**config.mk**
```make
export PLATFORM = asap7
export DESIGN_NAME = snd_write_fifo
export DESIGN_NICKNAME = d
export VERILOG_FILES = /design/src/rtl/snd_write_fifo.sv
export SDC_FILE = /design/constraint.sdc
export NUM_CORES = 1
export LEC_CHECK = 0
export ABC_AREA = 0
export BUFFER_PORTS_ARGS = -buffer_cell BUFx2_ASAP7_75t_R
export CAP_MARGIN = 20
export CORE_ASPECT_RATIO = 1.25
export CORE_MARGIN = 0.75
export CORE_UTILIZATION = 60
export CORNER = WC
export CTS_CLUSTER_SIZE = 12
export DETAILED_ROUTE_END_ITERATION = 7
export PLACE_DENSITY = 0.83
export SYNTH_ARGS = -nofsm -noshare
export SYNTH_HDL_FRONTEND = slang
export SYNTH_SLANG_ARGS = --single-unit
```
**constraint.sdc**
```tcl
# times in ps, capacitances in fF
create_clock -name clk -period 1380 [get_ports clk]
set_input_delay 138 -clock clk [delete_from_list [all_inputs] [get_ports clk]]
set_output_delay 138 -clock clk [all_outputs]
set_load 2 [all_outputs]
```
**src/rtl/snd_write_fifo.sv**
```systemverilog
// Captures host byte writes to the sound port and replays each byte to the
// sn76489 with a slow chip-select/write-enable strobe, decoupled by a small FIFO.
module snd_write_fifo #(
    parameter int unsigned DEPTH     = 4,
    parameter logic [7:0]  ADDR_HI   = 8'h84,
    parameter int unsigned WE_CYCLES = 32
) (
    input  logic        clk,
    input  logic        reset,
    input  logic        i_memen,
    input  logic        i_we,
    input  logic [15:0] i_address_bus,
    input  logic [7:0]  i_data_bus,
    output logic [7:0]  o_snd_data,
    output logic        o_snd_cs,
    output logic        o_snd_we,
    output logic [4:0]  o_fifo_count,
    output logic        o_overflow,
    input  logic        i_clear_overflow
);

    localparam int unsigned PTR_W  = (DEPTH > 1) ? $clog2(DEPTH) : 1;
    localparam logic [4:0]  FULL_C = 5'(DEPTH);

    typedef enum logic [1:0] {IDLE, SETUP, STROBE, HOLD} state_t;

    state_t             state;
    logic               we_m, we_s, we_d;
    logic               memen_m, memen_s;
    logic               pending;
    logic [7:0]         cap_data;
    logic [7:0]         mem [DEPTH];
    logic [PTR_W-1:0]   wr_ptr, rd_ptr;
    logic [7:0]         strobe_cnt;
    logic               push, pop, accept, drop;
    logic               unused_addr_lo;

    assign unused_addr_lo = ^i_address_bus[7:0];

    // A push is qualified on the synchronised WE rising edge only if some
    // low cycle of that host write hit the sound port.
    assign push   = we_s & ~we_d & pending;
    assign pop    = (state == IDLE) && (o_fifo_count != '0);
    assign accept = push && ((o_fifo_count != FULL_C) || pop);
    assign drop   = push && !accept;

    always_ff @(posedge clk or negedge reset) begin
        if (!reset) begin
            we_m     <= 1'b1;
            we_s     <= 1'b1;
            we_d     <= 1'b1;
            memen_m  <= 1'b1;
            memen_s  <= 1'b1;
            pending  <= 1'b0;
            cap_data <= '0;
        end else begin
            we_m    <= i_we;
            we_s    <= we_m;
            we_d    <= we_s;
            memen_m <= i_memen;
            memen_s <= memen_m;
            if (!we_s) begin
                if (!memen_s && (i_address_bus[15:8] == ADDR_HI)) begin
                    pending  <= 1'b1;
                    cap_data <= i_data_bus;
                end
            end else begin
                pending <= 1'b0;
            end
        end
    end

    always_ff @(posedge clk) begin
        if (accept)
            mem[wr_ptr] <= cap_data;
    end

    always_ff @(posedge clk or negedge reset) begin
        if (!reset) begin
            wr_ptr       <= '0;
            rd_ptr       <= '0;
            o_fifo_count <= '0;
            o_overflow   <= 1'b0;
        end else begin
            if (accept)
                wr_ptr <= wr_ptr + 1'b1;
            if (pop)
                rd_ptr <= rd_ptr + 1'b1;
            case ({accept, pop})
                2'b10:   o_fifo_count <= o_fifo_count + 1'b1;
                2'b01:   o_fifo_count <= o_fifo_count - 1'b1;
                default: o_fifo_count <= o_fifo_count;
            endcase
            if (drop)
                o_overflow <= 1'b1;
            else if (i_clear_overflow)
                o_overflow <= 1'b0;
        end
    end

    always_ff @(posedge clk or negedge reset) begin
        if (!reset) begin
            state      <= IDLE;
            o_snd_data <= '0;
            o_snd_cs   <= 1'b1;
            o_snd_we   <= 1'b1;
            strobe_cnt <= '0;
        end else begin
            case (state)
                IDLE: begin
                    if (pop) begin
                        o_snd_data <= mem[rd_ptr];
                        o_snd_cs   <= 1'b0;
                        state      <= SETUP;
                    end
                end
                SETUP: begin
                    o_snd_we   <= 1'b0;
                    strobe_cnt <= 8'(WE_CYCLES - 1);
                    state      <= STROBE;
                end
                STROBE: begin
                    if (strobe_cnt == '0) begin
                        o_snd_we <= 1'b1;
                        state    <= HOLD;
                    end else begin
                        strobe_cnt <= strobe_cnt - 1'b1;
                    end
                end
                HOLD: begin
                    o_snd_cs <= 1'b1;
                    state    <= IDLE;
                end
                default: state <= IDLE;
            endcase
        end
    end

endmodule
```
After elaboration in Yosys (flattened, before gate mapping)
Memory sizes are Yosys's and may differ from the RTL's. A register that Yosys moved wholly into a read port is not among the register bits.
Index checks and enable logic that the tools add are counted.
{"block": "classes", "bitwise_logic": 4, "add_sub_neg": 5, "n_mux": 16, "eq_ne": 10, "reduce_logical": 22}
{"cell": "$pmux W8 S2", "count": 1}
{"cell": "$reduce_and A2 Y1", "count": 6}
{"cell": "$pmux W5 S2", "count": 1}
{"cell": "$reduce_bool A2 Y1", "count": 5}
{"cell": "$eq A8 B8 Y1 const B", "count": 1}
{"cell": "$logic_not A8 Y1", "count": 1}
{"cell": "$mux W1", "count": 8}
{"cell": "$mux W8", "count": 1}
{"cell": "$pmux W2 S4", "count": 1}
{"cell": "$sub A8 B1 Y8 const B", "count": 1}
{"cell": "$eq A2 B2 Y1 const B", "count": 3}
{"cell": "$ne A2 B2 Y1 const B", "count": 3}
{"cell": "$add A5 B1 Y5 const B", "count": 1}
{"cell": "$ne A5 B3 Y1 const B", "count": 1}
{"cell": "$reduce_bool A5 Y1", "count": 1}
{"cell": "$sub A5 B1 Y5 const B", "count": 1}
{"cell": "$add A2 B1 Y2 const B", "count": 2}
{"cell": "$eq A2 B1 Y1 const B", "count": 2}
{"cell": "$logic_and A1 B1 Y1", "count": 4}
{"cell": "$mux W2", "count": 2}
{"cell": "$pmux W1 S2", "count": 2}
{"cell": "$logic_not A1 Y1", "count": 3}
{"cell": "$and A1 B1 Y1", "count": 2}
{"cell": "$logic_not A2 Y1", "count": 1}
{"cell": "other kinds (2)", "count": 3}
{"block": "totals", "mem_count": 1, "word_cells": 73, "ff_bits": 36, "inputBits": 29, "out_inout_bits": 16, "ram_bits": 32}
{"name": "mem", "words": 4, "width": 8, "read_ports": 1, "rd_ports_with_merged_regs": 1, "wr": 1, "line_no": "32", "rtl": "logic [7:0] mem [DEPTH];"}

Longest topological paths before layout
Gate-level depths: netlist of the first run.
{"block": "logic_depth", "ltp_word": 7, "mapped_depth": 10, "depth_no_buf": 9}

Least setup slack after synthesis of the first run
Ideal clock, no wire load.
{"block": "synth_timing", "path_kind": "register to register", "from": "register o_fifo_count[3]", "to": "register o_fifo_count[3]", "path_slack_ps": 815.5, "path_stages_with_launch": 10, "required_time_ps": 1345.3, "arrival_ps": 529.8, "path_buffers": 0, "setup_time_ps": 34.7, "synth_period_minus_slack_ps": 564.5, "path_cell_list": "DFFASRHQNx1 -> AND5x2 -> AOI211x1 -> FAx1 -> INVx1 -> FAx1 -> INVx1 -> AND3x1 -> AO32x1 -> XNOR2x2"}
{"block": "synth_between", "elab_chain_cells": 6, "elab_cells_between_ends": 11, "classes_between": "add/sub (2); eq/ne (3); mux (1); reduce/logical (5)"}
{"item": "start, declared", "line_no": "17", "rtl": "output logic [4:0] o_fifo_count,"}
{"item": "start signal, assigned", "line_no": "90", "rtl": "2'b10: o_fifo_count <= o_fifo_count + 1'b1;"}
{"item": "start signal, assigned", "line_no": "91", "rtl": "2'b01: o_fifo_count <= o_fifo_count - 1'b1;"}
{"item": "start signal, assigned", "line_no": "92", "rtl": "default: o_fifo_count <= o_fifo_count;"}
{"item": "$reduce_bool A5 Y1", "line_no": "43", "rtl": "assign pop = (state == IDLE) && (o_fifo_count != '0);"}
{"item": "$logic_and A1 B1 Y1", "line_no": "43"}
{"item": "$logic_or A1 B1 Y1", "line_no": "44", "rtl": "assign accept = push && ((o_fifo_count != FULL_C) || pop);"}
{"item": "$logic_and A1 B1 Y1", "line_no": "44"}
{"item": "$eq A2 B1 Y1 / $eq A2 B2 Y1 (equally long branches)", "line_no": "89", "rtl": "case ({accept, pop})"}
{"item": "$pmux W5 S2 / $reduce_bool A2 Y1 (equally long branches)"}
Parallel ways exist; a longest one is shown, timed or not.
A chain may end at the register's enable or synchronous reset.

Worst setup path after layout of the first run
{"block": "layout_timing", "from": "register state[0]", "to": "register o_fifo_count[3]"}
{"block": "layout_between", "elab_chain_cells": 6, "elab_cells_between_ends": 8, "classes_between": "eq/ne (2); mux (1); reduce/logical (5)"}
{"item": "start, declared", "line_no": "27", "rtl": "state_t state;"}
{"item": "start signal, assigned", "line_no": "103", "rtl": "state <= IDLE;"}
{"item": "start signal, assigned", "line_no": "114", "rtl": "state <= SETUP;"}
{"item": "start signal, assigned", "line_no": "120", "rtl": "state <= STROBE;"}
{"item": "$logic_not A2 Y1 (*)", "line_no": "43"}
{"item": "$logic_and A1 B1 Y1 (*)", "line_no": "43"}
{"item": "$logic_or A1 B1 Y1", "line_no": "44"}
{"item": "$logic_and A1 B1 Y1", "line_no": "44"}
{"item": "$eq A2 B1 Y1 / $eq A2 B2 Y1 (equally long branches)", "line_no": "89"}
{"item": "$pmux W5 S2 / $reduce_bool A2 Y1 (equally long branches)"}
Mark *: on every way between the ends. The rest lies on a longest branch, timed or not.

==> key figures, run 1 <==
Timing
  – Pins Over Slew Limit: 0
  – Finish-stage setup viols: 0
  – Setup TNS: 0 ps
  – RSZ-0062 raised after global routing: no
  – Layout Skew: 10.1 ps
  – Final setup margin: 760 ps
  – Max Freq: 1610 MHz
  – Min cycle time layout: 620 ps
  – Slew HR: 0.346
  – Worst slew pin tran: 209 ps
  – Final Hold Fails: 0
  – Final Cycle Share: 0.450

Setup path
  – Flop-to-flop setup slack: 760 ps
  – WP buf/inv: 2
  – Slowest CP cell: DFFASRHQNx1
  – CP Capture Type: flop
  – R2r worst-path depth: 9
  – CP delay by family, top: flip-flops
  – Crit path DAT: 699 ps
  – Crit. path cell count: 9
  – CP max stage delay: 150 ps
  – Data required time at the worst endpoint: 1459 ps
  – Crit path kind: flop to flop
  – Peak fanout along the critical path: 9
  – Crit path launch type: flop
  – Crit path cell chain: NAND2x1, AOI211x1, FAx1, INVx1, FAx1, INVx1, AND3x1, AO32x1, XNOR2x2
  – RR Startpoint: state[0]
  – Reg2reg end: o_fifo_count[3]
  – Setup crit start: state[0]

GRT
  – Global Route Usage Sum: 0.0924
  – Largest net degree at the start of global routing: 37
  – GRT overflow: 0
  – Vias in the first global route: 3330
  – Global-route wire length before repair: 1460 um

Clock network
  – Reg clk slew, reported paths: 58 ps
  – Clock buffer depth: 2
  – Clock sink count: 76
  – Total CTS buffers: 9
  – Clock latency on the worst-skew pair: 98 ps
  – Root buffer cell: BUFx2
  – CTS Hold Buffers Added: 0
  – CTS resizes: 0
  – H-tree levels: 3
  – Post-CTS Setup Bufs: 0
  – CTS tree: done

Floorplan
  – Boundary pin count: 45
  – Die area: 121 um2
  – # rows: 39
  – Initial Util: 0.607
  – CORE AREA: 88.7 um2
  – DIE HEIGHT: 12.1 um
  – Die Width: 9.97 um

Worst hold path
  – Worst Hold End: we_m
  – Type of the worst min-delay path: input port to flop
  – WHS Path Cells: 1
  – Hold wc startpoint: i_we

Cells and area
  – Design area: 60.9 um2
  – Area Growth Syn to Fin: 13.1%
  – ANT cells: 0
  – Layout cell share with drive strength beyond 1: 0.235
  – Nets: 477
  – Non-Filler Instances: 529

Synth
  – Post-synthesis sequential element count: 76
  – Synthesized netlist cell count: 374
  – Synth Flop Type: DFFASRHQNx1
  – Most instantiated library cell after synthesis: INVx1
  – Sequential area share after synthesis: 0.483
  – Cell variety after synth: 36
  – Synth top area share: 0.310
  – Synth area leader: DFFASRHQNx1
  – Synth warnings: 1
  – Synth area leaders: DFFASRHQNx1 (31%), DFFHQNx1 (17%), AOI21x1 (7.8%)
  – Syn Std Cell Area: 53.9 um2
  – Top cells by count, synth: INVx1 (58), DFFASRHQNx1 (44), AOI21x1 (36), AND4x1 (35), DFFHQNx1 (32)
  – Mean post-synth cell area: 0.144 um2
  – Synth async-reset ratio: 0.579

Power and ir drop
  – Power per cell area: 2850 nW/um2
  – Peak supply drop: 0.964 mV
  – Leakage: 579 nW
  – Power Total: 174 uW

Detailed routing
  – Antenna-violating nets left: 0
  – Via density: 6.66
  – Routed via count: 3522
  – M3 wire len: 445 um
  – DRC: 0
  – M4 wire len: 64 um
  – DR iter-0 viols: 76
  – Post-DR wirelength/cell: 1.60 um
  – Wire length on M2: 311 um
  – Drt first pass iters: 4
  – Detailed-route wire length: 844 um

Placed design
  – RD Place Congestion: 0.552
  – Cells after DPL: 513
  – Placed cell area: 59.2 um2
  – Port bufs: 36
  – Pre-CTS setup slack: 764 ps
  – Hpwl dp: 631 um

Run status
  – Status: completed

Job
  – Maxcap violations: 0
-- how the worst max path moves through the flow --
stage / to / slack, ps
3_5_place_dp: o_fifo_count[3] / 764
6_report: o_fifo_count[3] / 760
2_1_floorplan: o_fifo_count[3] / 815
4_1_cts: o_fifo_count[3] / 760
3_3_place_gp: o_fifo_count[3] / 775
5_1_grt: o_fifo_count[3] / 735
-- cells in the final DEF, fill, tap and decap left out, types with 13 or more instances in the layout --
master / n
INVx1: 58
DFFASRHQNx1: 44
TIEHIx1: 44
BUFx2: 50
AND3x1: 15
OA211x2: 17
AOI21x1: 36
AO21x1: 13
DFFHQNx1: 32
NAND2x1: 22
AND4x1: 35
-- registers in the layout, indices dropped and copies added, names as in the netlist --
signal        count
o_snd_cs          1
memen_s           1
pending           1
mem              32
we_s              1
strobe_cnt        8
o_overflow        1
rd_ptr            2
o_snd_data        8
memen_m           1
cap_data          8
o_snd_we          1
o_fifo_count      5
we_m              1
wr_ptr            2
state             2
we_d              1
-- cells by family (layout without fill, tap and decap cells) --
logic type / Yosys count / in the layout / share of synthesized area
AOI/OAI and AO/OA: 96 / 96 / 0.207
xor gates and xnor gates: 7 / 7 / 0.0211
adders and majority gates: 2 / 2 / 0.00758
buffers and inverters: 79 / 113 / 0.0780
DFF: 76 / 76 / 0.483
other: 1 / 44 / 0.000812
and+or+nand+nor: 113 / 113 / 0.203
-- cell type report --
class                   instances  area, um2
repair buffers                 39       2.84
inverters                      58       2.54
tie cells                      44       1.92
multi-input cells             218       23.6
fillers                       469       27.8
clock buffers                  14       1.56
well taps                      78       2.27
clock inverters                 2      0.160
flip-flops and latches         76       26.0
-- through the flow --
step	util	hold slack, ps
floorplan	-	67.2
detailed placement	0.667	69.2
finish	0.687	29.2
global placement	0.667	67.9
global route	0.687	17.9
CTS	0.687	27.1
-- per-layer routing --
layer / part of all wire / vias to the layer above / global-route usage
M1: - / 1386 / -
M2: 0.37 / 1927 / 0.212
M3: 0.53 / 178 / 0.186
M4: 0.076 / 31 / 0.0217
M5: 0.027 / 0 / 0.0357
M6: 0 / 0 / 0
M7: 0 / - / 0
-- worst reg2reg max path: cells and delay by family (launching register included) --
kind / cells / stage delay (ps)
compound gates: 2 / 120
xor+xnor: 1 / 46
fa+ha+maj: 2 / 124
flops: 1 / 150
buf+inv: 2 / 66
simple gates: 2 / 96
-- report_power, final --
| part | internal (mW) | switching [mW] | leakage (nW) |
|---|---|---|---|
| Clock | 0.0158 | 0.0173 | 28.9 |
| Sequential | 0.0593 | 0.0101 | 209 |
| Combinational | 0.0347 | 0.0360 | 341 |
| Total | 0.110 | 0.0634 | 579 |
Power figures use the tool's default switching activity.
==> inputs of run 2 (changes only) <==
--- a/config.mk
+++ b/config.mk
@@ -10,11 +10,11 @@
 export CAP_MARGIN = 20
 export CORE_ASPECT_RATIO = 1.25
 export CORE_MARGIN = 0.75
-export CORE_UTILIZATION = 60
+export CORE_UTILIZATION = 59
 export CORNER = WC
 export CTS_CLUSTER_SIZE = 12
 export DETAILED_ROUTE_END_ITERATION = 7
-export PLACE_DENSITY = 0.83
+export PLACE_DENSITY = 0.82
 export SYNTH_ARGS = -nofsm -noshare
 export SYNTH_HDL_FRONTEND = slang
 export SYNTH_SLANG_ARGS = --single-unit
==> constraint.sdc (replaced) <==
# times in ps, capacitances in fF
create_clock -name clk -period 640 [get_ports clk]
set_input_delay 64 -clock clk [delete_from_list [all_inputs] [get_ports clk]]
set_output_delay 64 -clock clk [all_outputs]
set_load 2 [all_outputs]
==> key figures, run 2 (synthesis results as in run 1) <==
Run status
  – Status: completed

Clock network
  – H-tree levels: 3 (unchanged)
  – Post-CTS Setup Bufs: 0 (unchanged)
  – Clock buffer depth: 2 (unchanged)
  – Total CTS buffers: 9 (unchanged)
  – Clock latency on the worst-skew pair: 99 ps (about the same)
  – Clock sink count: 76 (unchanged)
  – CTS tree: done
  – Root buffer cell: BUFx2
  – Reg clk slew, reported paths: 56 ps (-2 ps)
  – CTS resizes: 0 (unchanged)

Cells and area
  – Nets: 498 (+4.4%)
  – Most flops, register: mem
  – Design area: 62.5 um2 (+2.6%)
  – Most common cell after layout, fill and taps aside: BUFx2
  – Area Growth Syn to Fin: 16.1%
  – Commonest non-fill, non-tap cells in the layout: BUFx2 (70), INVx1 (58), DFFASRHQNx1 (44), TIEHIx1 (44), AOI21x1 (36)
  – ANT cells: 0 (unchanged)
  – Non-Filler Instances: 550 (+4.0%)
  – Fillers: 454 (-3.2%)
  – Largest register FFs: 32 (unchanged)
  – Layout cell share with drive strength beyond 1: 0.269 (+0.0340)

Setup path
  – Crit path kind: flop to flop
  – Crit path cell chain: AND5x2, AOI211x1, FAx1, INVx1, FAx1, INVx1, AND3x1, AO32x1, XNOR2x2
  – WP buf/inv: 2 (unchanged)
  – Data required time at the worst endpoint: 719 ps (-740 ps)
  – CP max stage delay: 134 ps (-17 ps)
  – Crit path DAT: 623 ps (-76 ps)
  – Flop-to-flop setup slack: 96 ps (-664 ps)
  – CP Capture Type: flop
  – R2r worst-path depth: 9 (unchanged)
  – RR Startpoint: o_fifo_count[3]
  – CP delay by family, top: flip-flops
  – Crit path launch type: flop
  – Reg2reg end: o_fifo_count[3]
  – Slowest CP cell: DFFASRHQNx1
  – Peak fanout along the critical path: 6 (-3)

Detailed routing
  – Post-DR wirelength/cell: 1.60 um (+0.28%)
  – Routed via count: 3682 (+4.5%)
  – M4 wire len: 65 um (+1.6%)
  – DRC: 0 (unchanged)
  – Antenna-violating nets left: 0 (unchanged)
  – Wire length on M2: 336 um (+8.0%)
  – M3 wire len: 459 um (+3.1%)
  – DR iter-0 viols: 61 (-20%)
  – Drt first pass iters: 3 (-1)
  – Detailed-route wire length: 880 um (+4.3%)
  – Via density: 6.69 (+0.55%)

Timing
  – Layout Skew: 9.66 ps (-0.404 ps)
  – Setup TNS: 0 ps (unchanged)
  – Worst slew pin tran: 214 ps (+5.28 ps)
  – Final Hold Fails: 0 (unchanged)
  – Pins Over Slew Limit: 0 (unchanged)
  – RSZ-0062 raised after global routing: no
  – Final Cycle Share: 0.851 (+0.401)
  – Min cycle time layout: 544 ps (-76.0 ps)
  – Max Freq: 1840 MHz (+14%)
  – Slew HR: 0.330 (-0.0165)
  – Finish-stage setup viols: 0 (unchanged)

Floorplan
  – DIE HEIGHT: 12.2 um (+0.73%)
  – Die Width: 10.0 um (+0.71%)
  – Initial Util: 0.599 (-0.00768)
  – # rows: 39 (unchanged)
  – CORE AREA: 89.8 um2 (+1.3%)
  – Boundary pin count: 45 (unchanged)
  – Die area: 122 um2 (+1.4%)

GRT
  – Vias in the first global route: 3471 (+4.2%)
  – Global-route wire length before repair: 1510 um (+3.8%)
  – Global Route Usage Sum: 0.0946 (+0.00225)
  – Largest net degree at the start of global routing: 35 (-5.4%)
  – GRT overflow: 0 (unchanged)

Placed design
  – Hpwl dp: 646 um (+2.5%)
  – Cells after DPL: 516 (+0.58%)
  – Port bufs: 36 (unchanged)
  – RD Place Congestion: 0.565 (+2.3%)
  – Placed cell area: 59.4 um2 (+0.37%)

Power and ir drop
  – Leakage: 599 nW (+3.6%)
  – Peak supply drop: 2.03 mV (+110%)
  – Power Total: 380 uW (+120%)
  – Power per cell area: 6080 nW/um2 (+110%)

Job
  – Maxcap violations: 0 (unchanged)

Worst hold path
  – Type of the worst min-delay path: input port to asynchronous set/reset pin
## run 2: cell types whose count changed in the layout (fill, tap and decap cells not counted), sizes merged
cell	change
BUF	+21
## run 2: worst max-delay path by stage
| stage | to | startpoint | depth (start not counted) | slack, ps |
|---|---|---|---|---|
| after global routing | o_fifo_count[3] | o_fifo_count[3] | 9 | 76 |
| final | o_fifo_count[3] | o_fifo_count[3] | 9 | 96 |
| after detailed placement | o_fifo_count[3] | o_fifo_count[3] | 9 | 98 |
| after global placement | o_fifo_count[3] | o_fifo_count[3] | 9 | 111 |
| after floorplan | o_fifo_count[3] | o_fifo_count[3] | 9 | 75 |
| after CTS | o_fifo_count[3] | o_fifo_count[3] | 9 | 94 |
## run 2: final cells by class
| cell class | instances | area [um2] | area share |
|---|---|---|---|
| Tie cell | 44 | 1.92 | 0.0308 |
| Clock inverter | 2 | 0.146 | 0.00233 |
| Sequential cell | 76 | 26.0 | 0.416 |
| Timing Repair Buffer | 60 | 4.37 | 0.0700 |
| Multi-Input combinational cell | 218 | 23.6 | 0.378 |
| Tap cell | 78 | 2.27 | 0.0364 |
| Inverter | 58 | 2.54 | 0.0406 |
| Clock buffer | 14 | 1.63 | 0.0261 |
## run 2: layer usage
layer  vias up  GRT usage  share of wire
M1        1429          -              -
M2        2058      0.210           0.38
M3         170      0.197           0.52
M4          25     0.0235          0.074
M5           0     0.0324          0.022
M6           0          0              0
M7           -          0              0
## run 2: timing repair
action	in CTS	in global routing
endpoints found under the setup margin	0	0
endpoints found under the hold margin	29	7
hold buffers	11	7
## run 2: metrics by stage
stage | setup WS (ps) | hold slack (ps) | utilization
after floorplan | 75.5 | 21.2 | -
after global placement | 111 | 68.2 | 0.661
after detailed placement | 97.5 | 69.7 | 0.661
after CTS | 94.2 | 0.835 | 0.690
after global routing | 76.3 | 11.7 | 0.696
final | 95.6 | 17.3 | 0.696
## run 2: where the power goes
part	switching, mW	internal, mW
logic	0.0824	0.0774
registers	0.0183	0.128
clock network	0.0371	0.0359
